**src/rtl/sync_fifo_pkg.sv**
```systemverilog
// Shared constants and pointer helpers for the synchronous FIFO.
// The optional sticky error flags are enabled by SYNC_FIFO_ERR_FLAGS_EN.
package sync_fifo_pkg;

  localparam int DATA_W_DEF    = 32;
  localparam int DEPTH_DEF     = 16;
  localparam int AEMPTY_TH_DEF = 2;

  // A pointer holds the address bits plus one wrap bit.
  function automatic int ptr_width(input int depth);
    return $clog2(depth) + 1;
  endfunction

  localparam int PTR_W_DEF = ptr_width(DEPTH_DEF);

  typedef logic [PTR_W_DEF-1:0] ptr_def_t;

endpackage : sync_fifo_pkg

```
**src/rtl/fifo_mem_2p.sv**
```systemverilog
// Two-port storage array: synchronous write port, registered read port.
module fifo_mem_2p #(
  parameter int DATA_W = 32,
  parameter int DEPTH  = 16,
  parameter int AW     = $clog2(DEPTH)
) (
  input  logic              clk,
  input  logic              we_i,
  input  logic [AW-1:0]     waddr_i,
  input  logic [DATA_W-1:0] wdata_i,
  input  logic              re_i,
  input  logic [AW-1:0]     raddr_i,
  output logic [DATA_W-1:0] rdata_o
);

  logic [DATA_W-1:0] mem_q [DEPTH];
  logic [DATA_W-1:0] rdata_q;

  // NOTE: the array and its read register carry no reset so they map onto
  // plain RAM; the FIFO top masks the read data until a first read.
  // NOTE: sequential state uses non-blocking assignments so every register
  // samples pre-edge values regardless of process ordering.
  always_ff @(posedge clk) begin
    if (we_i) mem_q[waddr_i] <= wdata_i;
    if (re_i) rdata_q <= mem_q[raddr_i];
  end

  assign rdata_o = rdata_q;

endmodule : fifo_mem_2p

```
**src/rtl/sync_fifo_param.sv**
```systemverilog
// Parameterised synchronous FIFO with occupancy flags and registered read data.
// Define SYNC_FIFO_ERR_FLAGS_EN to add sticky overflow/underflow outputs.
module sync_fifo_param
  import sync_fifo_pkg::*;
#(
  parameter int DATA_W    = DATA_W_DEF,
  parameter int DEPTH     = DEPTH_DEF,
  parameter int AFULL_TH  = DEPTH - 2,
  parameter int AEMPTY_TH = AEMPTY_TH_DEF
) (
  input  logic                     clk,
  input  logic                     rst,
  input  logic                     w_en,
  input  logic [DATA_W-1:0]        data_in,
  input  logic                     r_en,
  output logic [DATA_W-1:0]        data_out,
  output logic                     rd_valid,
  output logic                     full,
  output logic                     empty,
  output logic                     almost_full,
  output logic                     almost_empty,
  output logic [$clog2(DEPTH):0]   count
`ifdef SYNC_FIFO_ERR_FLAGS_EN
  ,
  output logic                     overflow,
  output logic                     underflow
`endif
);

  localparam int AW    = $clog2(DEPTH);
  localparam int PTR_W = ptr_width(DEPTH);

  typedef logic [PTR_W-1:0] ptr_t;

  localparam ptr_t AFULL_LVL  = PTR_W'(AFULL_TH);
  localparam ptr_t AEMPTY_LVL = PTR_W'(AEMPTY_TH);

  ptr_t wr_ptr_q, wr_ptr_d;
  ptr_t rd_ptr_q, rd_ptr_d;
  ptr_t count_q, count_d;
  logic rd_valid_q;
  logic rd_seen_q;
  logic wr_accept, rd_accept;
  logic [DATA_W-1:0] mem_rdata;

  assign empty        = (wr_ptr_q == rd_ptr_q);
  assign full         = (wr_ptr_q[AW-1:0] == rd_ptr_q[AW-1:0]) &&
                        (wr_ptr_q[AW] != rd_ptr_q[AW]);
  assign almost_full  = (count_q >= AFULL_LVL);
  assign almost_empty = (count_q <= AEMPTY_LVL);

  // NOTE: every always_comb output gets a default first so no latch is inferred.
  always_comb begin
    wr_accept = w_en && !full && !rst;
    rd_accept = r_en && !empty && !rst;
    wr_ptr_d  = wr_ptr_q;
    rd_ptr_d  = rd_ptr_q;
    count_d   = count_q;
    if (wr_accept) wr_ptr_d = wr_ptr_q + 1'b1;
    if (rd_accept) rd_ptr_d = rd_ptr_q + 1'b1;
    unique case ({wr_accept, rd_accept})
      2'b10:   count_d = count_q + 1'b1;
      2'b01:   count_d = count_q - 1'b1;
      default: count_d = count_q;
    endcase
  end

  always_ff @(posedge clk) begin
    if (rst) begin
      wr_ptr_q   <= '0;
      rd_ptr_q   <= '0;
      count_q    <= '0;
      rd_valid_q <= 1'b0;
      rd_seen_q  <= 1'b0;
    end else begin
      wr_ptr_q   <= wr_ptr_d;
      rd_ptr_q   <= rd_ptr_d;
      count_q    <= count_d;
      rd_valid_q <= rd_accept;
      if (rd_accept) rd_seen_q <= 1'b1;
    end
  end

  fifo_mem_2p #(
    .DATA_W (DATA_W),
    .DEPTH  (DEPTH),
    .AW     (AW)
  ) u_mem (
    .clk     (clk),
    .we_i    (wr_accept),
    .waddr_i (wr_ptr_q[AW-1:0]),
    .wdata_i (data_in),
    .re_i    (rd_accept),
    .raddr_i (rd_ptr_q[AW-1:0]),
    .rdata_o (mem_rdata)
  );

  // Until the first read after reset the uninitialised read register is hidden.
  assign data_out = rd_seen_q ? mem_rdata : '0;
  assign rd_valid = rd_valid_q;
  assign count    = count_q;

`ifdef SYNC_FIFO_ERR_FLAGS_EN
  logic overflow_q, underflow_q;

  always_ff @(posedge clk) begin
    if (rst) begin
      overflow_q  <= 1'b0;
      underflow_q <= 1'b0;
    end else begin
      if (w_en && full)  overflow_q  <= 1'b1;
      if (r_en && empty) underflow_q <= 1'b1;
    end
  end

  assign overflow  = overflow_q;
  assign underflow = underflow_q;
`endif

endmodule : sync_fifo_param

```
**config.mk**
```make
export PLATFORM = asap7
export DESIGN_NAME = sync_fifo_param
export DESIGN_NICKNAME = d
export VERILOG_FILES = /design/src/rtl/sync_fifo_pkg.sv /design/src/rtl/fifo_mem_2p.sv /design/src/rtl/sync_fifo_param.sv
export SDC_FILE = /design/constraint.sdc
export NUM_CORES = 1
export LEC_CHECK = 0
export ABC_AREA = 1
export BUFFER_PORTS_ARGS = -buffer_cell BUFx2_ASAP7_75t_R
export CAP_MARGIN = 30
export CORE_MARGIN = 0.5
export CORE_UTILIZATION = 35
export CORNER = WC
export CTS_CLUSTER_DIAMETER = 30
export DETAILED_ROUTE_END_ITERATION = 10
export GPL_TIMING_DRIVEN = 0
export PLACE_DENSITY = 0.55
export SLEW_MARGIN = 0
export SYNTH_ARGS = -nofsm -noshare
export SYNTH_HDL_FRONTEND = slang
export SYNTH_SLANG_ARGS = --single-unit
export TNS_END_PERCENT = 50
```
**constraint.sdc**
```tcl
# times in ps, capacitances in fF
create_clock -name clk -period 720 [get_ports clk]
set_input_delay 108 -clock clk [delete_from_list [all_inputs] [get_ports clk]]
set_output_delay 108 -clock clk [all_outputs]
set_load 3 [all_outputs]
```
==> impl_metrics.ini, run 1 <==
[power]
leakagePower_nw = 6285
irDropWorstVdd_mv = 1.977
power_mw = 1.806
power_density_nw_per_um2 = 3668

[clocking]
root_buffer = BUFx8
clk_path_buf_depth = 3
cts_buffers = 37
cts_sinks = 561
clk_latency_ps = 142
cts_resized = 0
h-tree-depth = 2
postCtsSetupBuffers = 0
cts_tree = built
clk_pin_slew_worst_paths_ps = 21
cts_hold_buf = 1

[timing]
slew_violations = 0
clock.fmax_mhz = 1572
relSlewSlack_pct = 24.15
timing.hold.ws_ps = 19.04
tightest_slew_ps = 242.7
skew_ps = 16.07
rsz0062_at_grt = no
fin_tns_setup_ps = 0
fin_crit_ps = 636.0
setup_viol = 0
hold_viol = 0
min_period_over_period_pct = 88.33
setup_ws_ps = 83.99

[floorplan]
core_area_sq_um = 1315
die_w_um = 37.43
dieArea_sq_um = 1401
rows = 134
die_h_um = 37.43
io_pins = 78
initial_core_util_pct = 35.33

[global_route]
grt_max_degree = 22
grt_usage_pct = 13.23
gr-total-overflow = 0
grt_pass1_wl_um = 20990
grt_pass1_vias = 27510

[synthesis]
ys_seq_area_share_pct = 35.22
synth-seq-cells = 561
syn_nets = 3579
synthAdderAreaFrac_pct = 0.08789
synth_xor_area_share_pct = 0.4614
synth_comb_area_leader = compound AO/OA/AOI/OAI gates
synthCells = 3541
syn_area_per_cell_sq_um = 0.1312
synth-compound-area-share_pct = 26.91
synth_simple_gate_area_share_pct = 25.95
synth_area_sq_um = 464.5
synth.distinct_cells = 31
yosys_warnings = 1

[drt]
drcViolationCount = 0
detail_route.first_pass.iterations = 6
viasPerCell = 8.471
wl_m3_um = 7606
m4_length_um = 1637
m2_length_um = 6253
routed_wl_um = 15850
wl_per_cell_um = 3.976
vias = 33774
drtIter0Drc = 582
routed.top_layer = M7
ant_nets = 0

[worst_setup_path]
timing.rr.start = rd_ptr_q[1]$_SDFFE_PP0P_
cpMaxStageDelayCell = DFFHQNx1
r2r_slack_ps = 84
arrival_ps = 753
crit_chain = BUFx3 > XOR2x2 > NOR2x1 > NAND2x1 > OAI21x1 > NAND2x1 > INVx1 > FAx1 > INVx1 > FAx1 > XOR2x2 > NOR2x1 > AOI21x1 > AOI21x1
crit_path_max_incr_delay_ps = 73
crit_start = rd_ptr_q[1]$_SDFFE_PP0P_
path_class = flip-flop to flip-flop
critPathCaptureType = flip-flop
setup.worst_path.start_class = flip-flop
cp_data_required_time_ps = 837
worst-path-max-fanout = 9

[hold_path]
hold_path_class = input pin to flip-flop
min_from = rst

[finish]
n_antenna_cell = 0
post-route-util_pct = 37.45
area_growth_pct = 5.998
fin_nets = 3663
final_layout_size_suffix_gt1_share_pct = 18.60

[placed_design]
dpl_worst_slack_ps = 82.34
gp_congestion = 0.6099
portBuffers = 44
hpwl_um = 11220

[run_status]
status = finished clean

[run]
maxCapViolCount = 0
==> path summary, 6_finish.rpt <==
check                                     to  depth (start not counted)
hold / removal         count[3]$_SDFFE_PP0P_                          3
setup / recovery       count[3]$_SDFFE_PP0P_                         14
setup reg to reg       count[3]$_SDFFE_PP0P_                         14
hold reg to reg   u_mem.rdata_o[9]$_DFFE_PP_                          1
==> metrics by stage <==
stage,std cells,cell area (sq um)
global placement,3921,477.5
detailed placement,3921,477.5
CTS,3987,492.4
global route,3987,492.4
finish,3987,492.4
floorplan,3541,464.5
==> state kept, by name (all words and copies together), names as in the netlist <==
register       flops
wr_ptr_q           5
rd_ptr_q           5
count              5
rd_valid           1
rd_seen_q          1
u_mem.mem_q      512
u_mem.rdata_o     32
==> cell usage after synthesis <==
library cell,count,area share [%]
NOR2x1,181,3.4
BUFx4,12,0.26
AND2x2,72,1.4
AOI22x1,32,1.0
AND3x1,6,0.11
BUFx12f,48,2.7
OA21x2,94,2.1
NAND2x1,396,7.5
NAND3x1,384,13
XOR2x2,8,0.28
AO21x1,691,13
BUFx3,49,0.92
INVx5,1,0.022
NAND2x2,4,0.13
NOR2x2,5,0.16
NOR3x1,1,0.035
BUFx2,241,3.8
OAI21x1,350,8.8
FAx1,2,0.088
INVx1,289,2.7
INVx4,2,0.038
XNOR2x1,4,0.15
XNOR2x2,1,0.035
AOI21x1,41,1.0
DFFHQNx1,561,35
BUFx4f,9,0.23
OR3x1,2,0.038
OAI22x1,32,1.0
INVx2,1,0.013
BUFx5,2,0.050
BUFx6f,20,0.63
==> metal layers <==
layer  GRT usage [%]  up-vias
M4             3.764      217
M7           0.09494        -
M6                 0        2
M1                 -    11828
M3             26.79     2256
M5             2.154        8
M2             31.59    19463
==> power by group <==
part           switching [mW]  total, mW  internal (mW)
Sequential             0.0487      0.898          0.847
Clock                   0.281      0.601          0.319
Combinational           0.174      0.308          0.129
==> kinds of logic after synthesis <==
logic type,Yosys count
buffers and inverters,674
AO/OA/AOI/OAI,1240
adder cells (fa/ha/maj),2
flip-flops,561
XOR/XNOR,13
AND/OR/NAND/NOR,1051
==> worst max-delay path: cells and delay by family (launching register included) <==
kind / cells / cell delay, ps
AOI/OAI and AO/OA: 3 / 82
buffers and inverters: 3 / 129
adders and majority gates: 2 / 84
and+or+nand+nor: 4 / 126
DFF: 1 / 73
xor gates and xnor gates: 2 / 116
==> layout by cell type, fill, tap and decap left out <==
cell,count
OAI22x1,32
AOI22x1,32
NAND3x1,384
INVx4,2
BUFx4f,17
BUFx8,5
XNOR2x2,1
OA21x2,94
INVx5,3
BUFx12f,48
XNOR2x1,4
BUFx3,49
NOR3x1,1
BUFx24,1
AND3x1,6
INVx1,289
AOI21x1,41
NAND2x2,4
XOR2x2,8
INVx3,5
NAND2x1,396
BUFx6f,20
DFFHQNx1,561
BUFx5,2
BUFx4,12
FAx1,2
NOR2x2,5
AO21x1,691
BUFx2,293
AND2x2,72
INVx8,1
NOR2x1,181
BUFx10,2
OR3x1,2
OAI21x1,350
BUFx16f,34
INVx2,1
==> area by class of cell <==
type | count | area [sq um]
buffer | 381 | 39.88
clock inverter | 8 | 0.7144
inverter | 293 | 12.98
timing repair buffer | 45 | 3.281
sequential | 561 | 163.6
tap | 336 | 9.798
multi-input combinational | 2306 | 248.1
fill | 6366 | 822.5
clock buffer | 57 | 14.07
Note: power is estimated with default switching activity, not from simulation.
==> inputs of run 2 (changes only) <==
--- a/config.mk
+++ b/config.mk
@@ -14,7 +14,7 @@
 export CTS_CLUSTER_DIAMETER = 30
 export DETAILED_ROUTE_END_ITERATION = 10
 export GPL_TIMING_DRIVEN = 0
-export PLACE_DENSITY = 0.55
+export PLACE_DENSITY = 0.57
 export SLEW_MARGIN = 0
 export SYNTH_ARGS = -nofsm -noshare
 export SYNTH_HDL_FRONTEND = slang
==> constraint.sdc (replaced) <==
# times in ps, capacitances in fF
create_clock -name clk -period 560 [get_ports clk]
set_input_delay 84 -clock clk [delete_from_list [all_inputs] [get_ports clk]]
set_output_delay 84 -clock clk [all_outputs]
set_load 3 [all_outputs]
==> run 2 against run 1 <==
  * The run now ends with negative setup slack unresolved
  * Non-clock buffer count grew 34
  * Sequential power grew 28%
  * Global-route usage shrank 0.14 points
  * Largest cell class unchanged
  * Combinational power grew 30%
  * Total power grew 29%
  * Via count grew 1.1%
  * Design area grew 0.79%
  * Clock power grew 31%
  * First-iteration DRC count grew 8.4%
  * Clock-buffer cell count shrank 1
==> impl_metrics.ini, run 2 (synthesis results as in run 1) <==
[drt]
vias = 34130
drtIter0Drc = 631
drcViolationCount = 0
ant_nets = 0
routed_wl_um = 15650
viasPerCell = 8.488
wl_per_cell_um = 3.891
detail_route.first_pass.iterations = 5

[hold_path]
hold_path_class = input pin to flip-flop
holdPathStages = 3

[finish]
fin_nets = 3696
mostFrequentLayoutCells = AO21x1, DFFHQNx1, NAND2x1
final_common_cell = AO21x1
multi_input_comb_area_sq_um = 248.2
largest_register_ff_count = 512
fill_cells = 6347
final_layout_size_suffix_gt1_share_pct = 19.43
area_growth_pct = 6.836
largest-register = u_mem.mem_q
n_antenna_cell = 0
seq_area_sq_um = 163.6

[floorplan]
dieArea_sq_um = 1401
io_pins = 78
rows = 134
core_area_sq_um = 1315
initial_core_util_pct = 35.33
die_h_um = 37.43
die_w_um = 37.43

[clocking]
cts_tree = built
root_buffer = BUFx8
cts_sinks = 561
clk_path_buf_depth = 3
clk_pin_slew_worst_paths_ps = 24
clk_latency_ps = 144
h-tree-depth = 2
cts_buffers = 36

[run_status]
status = complete, but fails checks
violations = negative setup slack

[timing]
min_period_over_period_pct = 101.1
setup_viol = 3
rsz0062_at_grt = yes
hold_viol = 0
clock.fmax_mhz = 1767
tightest_slew_ps = 224.3
relSlewSlack_pct = 29.92
timing.hold.ws_ps = 7.058
setup_ws_ps = -5.925
fin_crit_ps = 565.9
slew_violations = 0
skew_ps = 15.17

[worst_setup_path]
worst-path-max-fanout = 10
cp_data_required_time_ps = 671
setup.worst_path.start_class = flip-flop
r2r_cells = 9
cpMaxStageDelayCell = BUFx2
crit_chain = BUFx6f > BUFx3 > INVx1 > BUFx2 > BUFx2 > AO21x1 > AOI21x1 > OA21x2 > AOI22x1
timing.critical_path.mode_cell = BUFx2
path_class = flip-flop to flip-flop
critPathCaptureType = flip-flop
arrival_ps = 677
crit_path_max_incr_delay_ps = 85

[global_route]
grt_max_degree = 22
grt_usage_pct = 13.09
grt_pass1_wl_um = 20870
grt_pass1_vias = 27772
gr-total-overflow = 0

[placed_design]
gp_congestion = 0.6046
hpwl_um = 11070
portBuffers = 44
dpl_worst_slack_ps = -46.16

[power]
irDropWorstVdd_mv = 2.085
leakagePower_nw = 6381
power_density_nw_per_um2 = 4708

[run]
maxCapViolCount = 0
## run 2: cell count changes in the layout (fill, tap and decap cells not counted), sizes merged
cell | previous run | this run
CKINVDC | 0 | 1
BUF | 483 | 516
## run 2: path summary, 6_finish.rpt
check,endpoint,slack (ps),start
setup / recovery,u_mem.rdata_o[24]$_DFFE_PP_,-6,rd_ptr_q[0]$_SDFFE_PP0P_
hold reg to reg,u_mem.rdata_o[5]$_DFFE_PP_,80,u_mem.rdata_o[5]$_DFFE_PP_
setup reg to reg,u_mem.rdata_o[24]$_DFFE_PP_,-6,rd_ptr_q[0]$_SDFFE_PP0P_
hold / removal,u_mem.mem_q[12][28]$_DFFE_PP_,7,data_in[28]
## run 2: repair_timing
action / in CTS / in global routing
gates cloned: 0 / 0
pin swaps: 3 / 27
resized for setup: 8 / 23
setup buffers: 4 / 11
endpoints found under the setup margin: 213 / 198
hold buffers: 16 / 4
endpoints found under the hold margin: 21 / 5
## run 2: layout make-up
class                           count  area share, %
Inverter                          293          2.618
Buffer                            381          8.168
Tap cell                          336          1.974
Timing Repair Buffer               79          1.184
Sequential cell                   561          32.96
Multi-Input combinational cell   2306          50.01
Clock buffer                       56          2.873
Clock inverter                      9         0.2086
## run 2: per-stage QoR
stage	cell area [sq um]	utilization [%]	setup TNS, ps	total power [mW]	instances
2_1_floorplan	464.7	-	-3.494	1.496	3541
6_report	496.3	37.74	-11.06	2.336	4021
5_1_grt	496.3	37.74	-53.52	2.386	4021
3_3_place_gp	477.7	36.33	-1295	1.572	3921
4_1_cts	494.6	37.61	-6.465	2.332	4006
3_5_place_dp	477.7	36.33	-1765	1.574	3921
## run 2: critical path: cells and delay by family, from the launching register on
| kind | cells | cell delay (ps) |
|---|---|---|
| AOI/OAI and AO/OA | 4 | 150 |
| buffers and inverters | 5 | 293 |
| DFF | 1 | 80 |
## run 2: where the power goes
part	switching [mW]	internal [mW]	total, mW	leakage [nW]
Clock	0.363	0.422	0.785	318
Sequential	0.0618	1.09	1.15	1670
Combinational	0.224	0.170	0.399	4400
Total	0.648	1.68	2.34	6380
## run 2: per-layer routing
metal	track usage (%)	up-vias	wire length (um)
M3	26.73	2264	7563
M4	3.521	209	1540
M7	0	-	0
M6	0	0	4
M5	1.896	4	338
M2	31.45	19758	6198
M1	-	11895	-
==> inputs of run 3 (changes only) <==
--- a/config.mk
+++ b/config.mk
@@ -15,6 +15,7 @@
 export DETAILED_ROUTE_END_ITERATION = 10
 export GPL_TIMING_DRIVEN = 0
 export PLACE_DENSITY = 0.57
+export SETUP_SLACK_MARGIN = 50.0
 export SLEW_MARGIN = 0
 export SYNTH_ARGS = -nofsm -noshare
 export SYNTH_HDL_FRONTEND = slang
==> run 3 against run 2 <==
  * The run now ends clean
  * Critical endpoint is now u_mem.mem_q[1][6]$_DFFE_PP_
  * Worst hold slack got worse by 0.66 ps
  * Clock-buffer cell count unchanged
  * Wire length increased by 4.7%
  * Sequential cell count unchanged
  * Critical path depth increased by 3
  * Design area increased by 5.1%
  * Combinational power increased by 5.8%
  * Clock power about the same
  * Register-to-register slack improved by 24 ps
  * Sequential share of layout area decreased by 1.6 points
  * Non-clock buffer count increased by 114
==> impl_metrics.ini, run 3 (synthesis results as in run 1) <==
[worst_setup_path]
cp_data_required_time_ps = 675
setup.worst_path.start_class = flip-flop
arrival_ps = 657
worst-path-max-fanout = 10
crit_start = rd_ptr_q[0]$_SDFFE_PP0P_
endpoint = u_mem.mem_q[1][6]$_DFFE_PP_
timing.rr.start = rd_ptr_q[0]$_SDFFE_PP0P_
r2r_slack_ps = 18
cpMaxStageDelayCell = DFFHQNx1
crit_path_max_incr_delay_ps = 80
crit_chain = BUFx6f > BUFx6f > XNOR2x1 > NAND2x2 > NOR2x2 > AOI21x1 > NAND2x2 > NOR2x2 > BUFx6f > BUFx4f > NAND3x1 > NAND2x1
r2r_cells = 12
critPathCaptureType = flip-flop
path_class = flip-flop to flip-flop
timing.critical_path.mode_cell = BUFx6f
worst_r2r_endpoint = u_mem.mem_q[1][6]$_DFFE_PP_

[finish]
largest-register = u_mem.mem_q
fill_cells = 6353
largest_register_ff_count = 512
final_common_cell = AO21x1
seq_area_sq_um = 163.6
multi_input_comb_area_sq_um = 251.1
area_growth_pct = 12.34
n_antenna_cell = 0
fin_nets = 3810
final_layout_size_suffix_gt1_share_pct = 23.11
mostFrequentLayoutCells = AO21x1, DFFHQNx1, NAND2x1
post-route-util_pct = 39.69
fin_area_sq_um = 521.8

[drt]
ant_nets = 0
detail_route.first_pass.iterations = 6
routed_wl_um = 16370
wl_per_cell_um = 3.960
vias = 35063
drtIter0Drc = 623
drcViolationCount = 0
viasPerCell = 8.480

[floorplan]
die_w_um = 37.43
initial_core_util_pct = 35.33
dieArea_sq_um = 1401
io_pins = 78
die_h_um = 37.43
core_area_sq_um = 1315
rows = 134

[global_route]
gr-total-overflow = 0
grt_usage_pct = 13.13
grt_pass1_vias = 27900
grt_pass1_wl_um = 20920
grt_max_degree = 22

[timing]
fin_tns_setup_ps = 0
min_period_over_period_pct = 96.81
timing.hold.ws_ps = 6.402
tightest_slew_ps = 150.1
fin_crit_ps = 542.1
relSlewSlack_pct = 53.09
setup_ws_ps = 17.88
slew_violations = 0
clock.fmax_mhz = 1845
skew_ps = 16.68
hold_viol = 0
rsz0062_at_grt = yes
setup_viol = 0

[hold_path]
hold_path_class = input pin to flip-flop

[power]
leakagePower_nw = 7372
irDropWorstVdd_mv = 1.811
power_density_nw_per_um2 = 4528

[clocking]
cts_tree = built
clk_latency_ps = 148
cts_sinks = 561
clk_path_buf_depth = 3
clk_pin_slew_worst_paths_ps = 25
root_buffer = BUFx8
h-tree-depth = 2
cts_buffers = 36

[run_status]
status = finished clean

[placed_design]
gp_congestion = 0.6046
placed_area_sq_um = 477.7
hpwl_um = 11070
portBuffers = 44
dpl_worst_slack_ps = -46.16

[run]
maxCapViolCount = 0
run 3: layout make-up:
class                           instances  share of cell area, %
Timing Repair Buffer                  193                  4.194
Clock inverter                          9                 0.1984
Buffer                                381                  9.006
Inverter                              293                  2.515
Clock buffer                           56                  2.733
Multi-Input combinational cell       2306                  48.13
Sequential cell                       561                  31.35
Tap cell                              336                  1.878
run 3: layer usage:
layer / GRT usage, % / vias up / wire length [um]
M7: 0 / - / 0
M6: 0 / 0 / 0
M5: 2.007 / 2 / 343
M4: 3.472 / 248 / 1741
M3: 26.74 / 2491 / 7950
M2: 31.54 / 20204 / 6338
M1: - / 12118 / -
run 3: how the worst min path moves through the flow:
stage	from	to	slack, ps	cells after the start
2_1_floorplan	u_mem.rdata_o[10]$_DFFE_PP_	u_mem.rdata_o[10]$_DFFE_PP_	76	1
3_3_place_gp	u_mem.rdata_o[20]$_DFFE_PP_	u_mem.rdata_o[20]$_DFFE_PP_	78	1
3_5_place_dp	u_mem.rdata_o[0]$_DFFE_PP_	u_mem.rdata_o[0]$_DFFE_PP_	79	1
4_1_cts	data_in[21]	u_mem.mem_q[10][21]$_DFFE_PP_	0.4	3
5_1_grt	data_in[29]	u_mem.mem_q[12][29]$_DFFE_PP_	0.2	3
6_report	data_in[29]	u_mem.mem_q[14][29]$_DFFE_PP_	6	3
run 3: where the power goes:
group          internal [mW]  leakage, nW  switching, mW  total (mW)
logic                  0.186         5390          0.230       0.422
clock network          0.422          318          0.365       0.788
registers               1.09         1670         0.0628        1.15
run 3: timing repair:
item	4_1_cts	5_1_grt
setup buffers	33	65
endpoints found under the hold margin	21	5
gates resized for setup	58	257
cloned	0	41
pin swaps	12	29
endpoints found under the setup margin	562	423
hold buffers	5	5
run 3: critical path: cells and delay by family (launching register included):
family	cells	cell delay, ps
AND/OR/NAND/NOR	6	176
flip-flops	1	80
AO/OA/AOI/OAI	1	44
XOR/XNOR	1	33
buffers and inverters	4	169
run 3: per-stage QoR:
| stage | cells | total power [mW] |
|---|---|---|
| floorplan | 3541 | 1.496 |
| global placement | 3921 | 1.572 |
| detailed placement | 3921 | 1.574 |
| CTS | 4024 | 2.333 |
| global route | 4135 | 2.409 |
| finish | 4135 | 2.363 |
